[config.mk]
export PLATFORM = asap7
export DESIGN_NAME = simple_div
export DESIGN_NICKNAME = d
export VERILOG_FILES = /design/src/rtl/simple_div.sv
export SDC_FILE = /design/constraint.sdc
export NUM_CORES = 1
export LEC_CHECK = 0
export BUFFER_PORTS_ARGS = -buffer_cell BUFx2_ASAP7_75t_R
export CAP_MARGIN = 25
export CORE_MARGIN = 1
export CORE_UTILIZATION = 40
export CORNER = TC
export CTS_CLUSTER_SIZE = 20
export DETAILED_ROUTE_END_ITERATION = 12
export GPL_TIMING_DRIVEN = 0
export PLACE_DENSITY = 0.62
export RECOVER_POWER = 100
export SLEW_MARGIN = 25
export SYNTH_ARGS = -nofsm -noshare
export SYNTH_HDL_FRONTEND = slang
export SYNTH_SLANG_ARGS = --single-unit
[constraint.sdc]
# times in ps, capacitances in fF
create_clock -name clk -period 360 [get_ports clk]
set_clock_uncertainty 20 [all_clocks]
set_input_delay 18 -clock clk [delete_from_list [all_inputs] [get_ports clk]]
set_output_delay 18 -clock clk [all_outputs]
set_load 5 [all_outputs]
[src/rtl/simple_div.sv]
// Unsigned restoring divider: one quotient bit per cycle over XLEN cycles.
// Optional SIMPLE_DIV_DBZ_CHECK_EN short-circuits divide-by-zero straight to DONE.
module simple_div #(
  parameter int unsigned XLEN = 16
) (
  input  logic            clk,
  input  logic            reset,
  input  logic            start,
  input  logic [XLEN-1:0] a,
  input  logic [XLEN-1:0] b,
  output logic            ready,
  output logic            busy,
  output logic            done,
  output logic            dbz,
  output logic [XLEN-1:0] quotient,
  output logic [XLEN-1:0] remainder
);

  localparam int unsigned RW = XLEN + 1;
  localparam int unsigned SW = XLEN + 2;
  localparam int unsigned CW = $clog2(XLEN + 1);

  typedef enum logic [1:0] {
    IDLE    = 2'd0,
    OPERATE = 2'd1,
    DONE    = 2'd2
  } state_e;

  state_e            state_q;
  logic              ready_q;
  logic              busy_q;
  logic              done_q;
  logic [XLEN-1:0]   dvd_q;
  logic [XLEN-1:0]   dvs_q;
  logic [RW-1:0]     rem_q;
  logic [CW-1:0]     cnt_q;
  logic [XLEN-1:0]   quot_q;
  logic [XLEN-1:0]   remo_q;

  logic [SW-1:0]     rem_shift;
  logic [SW-1:0]     rem_diff;
  logic              q_bit;
  logic [RW-1:0]     rem_d;
  logic [XLEN-1:0]   dvd_d;
  logic [CW-1:0]     cnt_d;
  logic              last_iter;

  // One restoring step: shift {rem, dividend} left, trial-subtract the divisor.
  always_comb begin
    rem_shift = {rem_q, dvd_q[XLEN-1]};
    rem_diff  = rem_shift - SW'(dvs_q);
    q_bit     = (rem_shift >= SW'(dvs_q));
    rem_d     = q_bit ? RW'(rem_diff) : RW'(rem_shift);
    dvd_d     = XLEN'({dvd_q, q_bit});
    cnt_d     = cnt_q + CW'(1);
    last_iter = (cnt_q == CW'(XLEN - 1));
  end

`ifdef SIMPLE_DIV_DBZ_CHECK_EN
  logic dbz_q;
`endif

  always_ff @(posedge clk or posedge reset) begin
    if (reset) begin
      state_q <= IDLE;
      ready_q <= 1'b1;
      busy_q  <= 1'b0;
      done_q  <= 1'b0;
      dvd_q   <= '0;
      dvs_q   <= '0;
      rem_q   <= '0;
      cnt_q   <= '0;
      quot_q  <= '0;
      remo_q  <= '0;
`ifdef SIMPLE_DIV_DBZ_CHECK_EN
      dbz_q   <= 1'b0;
`endif
    end else begin
      case (state_q)
        IDLE: begin
          if (start) begin
            dvd_q <= a;
            dvs_q <= b;
            rem_q <= '0;
            cnt_q <= '0;
`ifdef SIMPLE_DIV_DBZ_CHECK_EN
            if (b == '0) begin
              state_q <= DONE;
              ready_q <= 1'b0;
              done_q  <= 1'b1;
              quot_q  <= '1;
              remo_q  <= a;
              dbz_q   <= 1'b1;
            end else begin
              state_q <= OPERATE;
              ready_q <= 1'b0;
              busy_q  <= 1'b1;
            end
`else
            state_q <= OPERATE;
            ready_q <= 1'b0;
            busy_q  <= 1'b1;
`endif
          end
        end
        OPERATE: begin
          rem_q <= rem_d;
          dvd_q <= dvd_d;
          cnt_q <= cnt_d;
          // Results are captured only on the final step, so they hold between operations.
          if (last_iter) begin
            state_q <= DONE;
            busy_q  <= 1'b0;
            done_q  <= 1'b1;
            quot_q  <= dvd_d;
            remo_q  <= XLEN'(rem_d);
`ifdef SIMPLE_DIV_DBZ_CHECK_EN
            dbz_q   <= 1'b0;
`endif
          end
        end
        DONE: begin
          state_q <= IDLE;
          done_q  <= 1'b0;
          ready_q <= 1'b1;
        end
        default: begin
          state_q <= IDLE;
          ready_q <= 1'b1;
          busy_q  <= 1'b0;
          done_q  <= 1'b0;
        end
      endcase
    end
  end

  assign ready     = ready_q;
  assign busy      = busy_q;
  assign done      = done_q;
  assign quotient  = quot_q;
  assign remainder = remo_q;
`ifdef SIMPLE_DIV_DBZ_CHECK_EN
  assign dbz       = dbz_q;
`else
  assign dbz       = 1'b0;
`endif

endmodule
# Word-level counts from Yosys, hierarchy flattened
# Cells that the tools add are included.
# Widths: inputs -> output; s select.
totals:
  out_inout_bits: 36
  word_cells: 47
  regBits: 91
  in_bits: 35
op_classes:
  n_mux: 17
  n_bitwise: 3
  n_reduce_logical: 9
  n_lt_le_gt_ge: 1
  n_eq_ne: 5
  add_sub_neg: 2
ops:
  columns: ["operator", "n"]
  rows:
  - ["$mux 17", 2]
  - ["$pmux 17 s2", 1]
  - ["$pmux 16 s2", 1]
  - ["$ge 18x16->1", 1]
  - ["$sub 17x16->17", 1]
  - ["$mux 16", 1]
  - ["$reduce_and 2->1", 6]
  - ["$pmux 5 s2", 1]
  - ["$add 5x1->5 const B", 1]
  - ["$eq 5x4->1 const B", 1]
  - ["$mux 5", 1]
  - ["$mux 1", 4]
  - ["$mux 2", 2]
  - ["$ne 2x2->1 const B", 2]
  - ["$pmux 1 s2", 2]
  - ["$pmux 2 s2", 1]
  - ["$not 1->1", 3]
  - ["$pmux 1 s3", 1]
  - ["$reduce_and 3->1", 1]
  - ["$eq 2x1->1 const B", 1]
  - ["$eq 2x2->1 const B", 1]
  - ["$logic_not 2->1", 1]
  - ["$reduce_bool 2->1", 1]

# Longest topological paths before layout
logic_depth:
  ltp_word: 3
  ltp_mapped: 11
  mapped_depth_nobuf: 10

# Worst setup path before layout
# No wires, ideal clock.
synth_timing:
  path_type: "register to register"
  startpoint: "reg dvd_q[15]"
  endpoint: "reg rem_q[10]"
  synth_period_minus_slack_ps: 407.7
  arrival_time_ps: 360.8
  setup_time_ps: 26.8
  n_path_buf: 1
  setup_slack_ps: -47.7
  stages_incl_launch_ff: 12
  required_time_ps: 313.2
  path_cell_list: "DFFASRHQNx1 INVx1 NOR2x1 FAx1 MAJx2 OA211x2 OAI21x1 AO21x2 BUFx6f AOI211x1 XNOR2x1 OAI22x1"
synth_between:
  elab_chain_cells: 3
  elab_cells_between_ends: 4
  classes_between: "add/sub: 1; order compare: 1; mux: 2"
synth_rtl:
  columns: ["element", "line_no", "text"]
  rows:
  - ["from (decl)", "33", "logic [XLEN-1:0] dvd_q;"]
  - ["from (signal assigned)", "108", "dvd_q <= dvd_d;"]
  - ["$sub 17x16->17 / $ge 18x16->1 (equally long branches)", "51, 52", null]
  - ["$mux 17 (*)", "53", "rem_d = q_bit ? RW'(rem_diff) : RW'(rem_shift);"]
  - ["$pmux 17 s2 (*)", "79", "case (state_q)"]
  - ["to (signal assigned)", "107", "rem_q <= rem_d;"]
  - ["to (decl)", "35", "logic [RW-1:0] rem_q;"]
# Mark *: on every way between the ends. The rest lies on a longest branch, timed or not.
# A chain may end at the register's enable or synchronous reset.

# Worst setup path in the final report
# Ends and elaborated chain as after synthesis.

==> out/qor.yml <==
maxSlewHeadroom_pct: 33.0
pin_count: 71
via_per_inst: 6.40
regArea_um2: 34.5
cts.path.max_buffers: 2
crit_path_start: "dvd_q[15]"
grt_busiest_layer: "M2"
power.density_mw_per_mm2: 23800
grt_util_m4_pct: 1.93
critical_path_arrival_ps: 420
fin_hold_ws_ps: 3.95
finalWorstSetupSlack_ps: -32.6
grtUsagem3_pct: 18.0
post-route-util_pct: 54.5
p_leak_nw: 74.5
portBuffers: 69
grt_pass1_wl_mm: 2.93
die_height_um: 16.1
place.gp.congestion: 0.544
maxCapViolCount: 0
syn_to_final_growth_pct: 32.7
cts_buffers: 9
tightestPinTransition_ps: 214
clkTransAtPathRegs_ps: 31
diodes: 0
ys_warn_count: 1
grt_pass1_vias: 5911
synthDistinctLibCells: 45
drtAntennaViolNets: 0
num_rows: 51
wl_mm: 1.82
cts_tree: "done"
period_minus_slack_ps: 393
cp_data_required_time_ps: 388
routedWlPerCell_um: 1.89
rsz0062_at_grt: "true"
startpoint_type: "flop"
start_util_pct: 41.1
crit_path_end_kind: "flop"
fmax_ghz: 2.55
dp_cells: 799
cts.sinks: 91
fillers: 1040
syn-mean-instance-area_um2: 0.148
route.detailed.drc: 0
crit_type: "flop to flop"
max-vdd-ir-drop_mv: 6.31
gr-total-overflow: 0
core_um2: 193
clock-root-buffer: "BUFx4"
violations: "setup timing"
die-area_um2: 258
multiInputGateArea_um2: 39.5
nNetsFinal: 891
synth_seq_cells: 91
place_ws_ps: -68.5
setup_violations: 35
yosysSeqAreaShare_pct: 43.6
gr-usage-m2_pct: 20.5
firstDrtPassIters: 4
status: "finished, violations left"
final_cells: 962
crit_fanout: 10
drive_gt1_share_pct: 49.7
fin_crit_sh_pct: 109
drt_iter0_drc: 148
ys.flop_type: "DFFASRHQNx1"
clk_latency_ps: 69
hold_class: "input port to flop"
dp_hpwl_mm: 1.25
h-tree-depth: 3
power.total_mw: 2.50
synthArstFlopShare_pct: 100
vias: 6159
die_x_um: 16.1
finalHoldViolations: 0
reg2reg_from: "dvd_q[15]"
worstHoldStart: "a[2]"
slew_viol_final: 0
synth.cell_area_um2: 79.1
grt_use_total_pct: 8.78
grt_max_degree: 46
synthCells: 536
==> power by group <==
group          internal (mW)  switching, mW
sequential             0.522          0.125
clock                 0.0600          0.124
combinational          0.855          0.810
==> state kept, by name, indices dropped and copies added (netlist names) <==
register,cells
busy,1
cnt_q,5
done,1
dvd_q,16
dvs_q,16
quotient,16
ready,1
rem_q,17
remainder,16
state_q,2
==> through the flow <==
step / instance area, um2 / TNS [ps]
2_1_floorplan: 83.2 / -992
3_3_place_gp: 91.2 / -2052
3_5_place_dp: 92.0 / -2247
4_1_cts: 105 / -710
5_1_grt: 105 / -1206
6_report: 105 / -720
==> what timing repair did <==
item	in CTS	in global routing
setup buffers	22	3
hold buffers	119	1
pin swaps	13	11
resized for setup	8	3
endpoints found under the setup margin	52	52
hold endpoints to repair	131	1
cloned	2	0
==> synthesized netlist by cell type, types with 2 or more instances <==
cell	instances	share of area (%)
OA211x2	26	3.8
BUFx6f	3	0.55
AO21x2	7	0.90
BUFx2	23	2.1
OA22x2	2	0.37
OA31x2	2	0.55
NAND3x1	4	0.81
OR4x1	2	0.26
AO221x1	4	0.74
XNOR2x1	13	2.9
AND2x4	2	0.37
OAI21x1	4	0.59
OAI22x1	11	2.0
NAND2x1	54	6.0
DFFASRHQNx1	91	44
AO22x1	2	0.33
AOI22x1	2	0.37
XOR2x2	3	0.61
INVx1	62	3.4
AND3x1	4	0.44
NOR2x1	4	0.44
AND2x2	30	3.3
MAJx2	6	1.0
AO32x1	9	1.3
AND4x1	3	0.39
AO21x1	26	2.9
AOI21x1	30	4.4
XNOR2x2	21	4.3
OR2x2	12	1.3
OA21x2	45	5.8
AOI211x1	2	0.44
INVx2	4	0.29
OR3x1	11	1.2
==> area by class of cell <==
cell class                      count  area share, %
Multi-Input combinational cell    350           37.7
Sequential cell                    91           32.9
Timing Repair Buffer              218           15.7
Tie cell                           92           3.83
Tap cell                          102           2.83
Inverter                           66           2.82
Buffer                             27           2.28
Clock inverter                      7           1.15
Clock buffer                        9          0.875
==> routing by layer <==
layer	vias up	wire length [um]
M1	2333	-
M2	3464	709
M3	313	906
M4	49	145
M5	0	55
M6	0	0
M7	-	0
==> kinds of logic after synthesis <==
logic type	after synthesis	synth area share [%]
other cells	2	0.111
compound gates	174	25.0
simple gates	132	15.5
buf+inv	93	6.73
fa+ha+maj	7	1.25
flops	91	43.6
xor+xnor	37	7.74
==> placed cells by master, fill, tap and decap left out, types with 11 or more instances in the layout <==
| cell type | netlist | routed |
|---|---|---|
| OA21x2 | 45 | 45 |
| AOI21x1 | 30 | 30 |
| TIEHIx1 | 1 | 91 |
| AND2x2 | 30 | 25 |
| AO21x1 | 26 | 26 |
| OA211x2 | 26 | 26 |
| BUFx2 | 23 | 213 |
| NAND2x1 | 54 | 53 |
| XNOR2x2 | 21 | 21 |
| XNOR2x1 | 13 | 13 |
| OR3x1 | 11 | 11 |
| INVx1 | 62 | 61 |
| DFFASRHQNx1 | 91 | 91 |
| OAI22x1 | 11 | 11 |
| OR2x2 | 12 | 12 |
| BUFx3 | 0 | 25 |
==> worst max-delay path: stages (launching register included) <==
cell and delay, ps:
DFFASRHQNx1 69, INVx2 13, NOR2x1 16, FAx1 28
MAJx2 38, OA211x2 35, OAI21x1 17, AO21x2 34
BUFx6f 26, AOI211x1 22, XNOR2x1 33, OAI22x1 18
==> worst paths after layout <==
kind / to / slack (ps) / depth (start not counted)
max in group asynchronous: ready / 157 / 7
min: dvd_q[2] / 4 / 6
min reg2reg: ready / 36 / 1
min in group asynchronous: quotient[15] / 35 / 7
max reg2reg: rem_q[10] / -33 / 11
max: rem_q[10] / -33 / 11
Note: power is estimated with default switching activity, not from simulation.
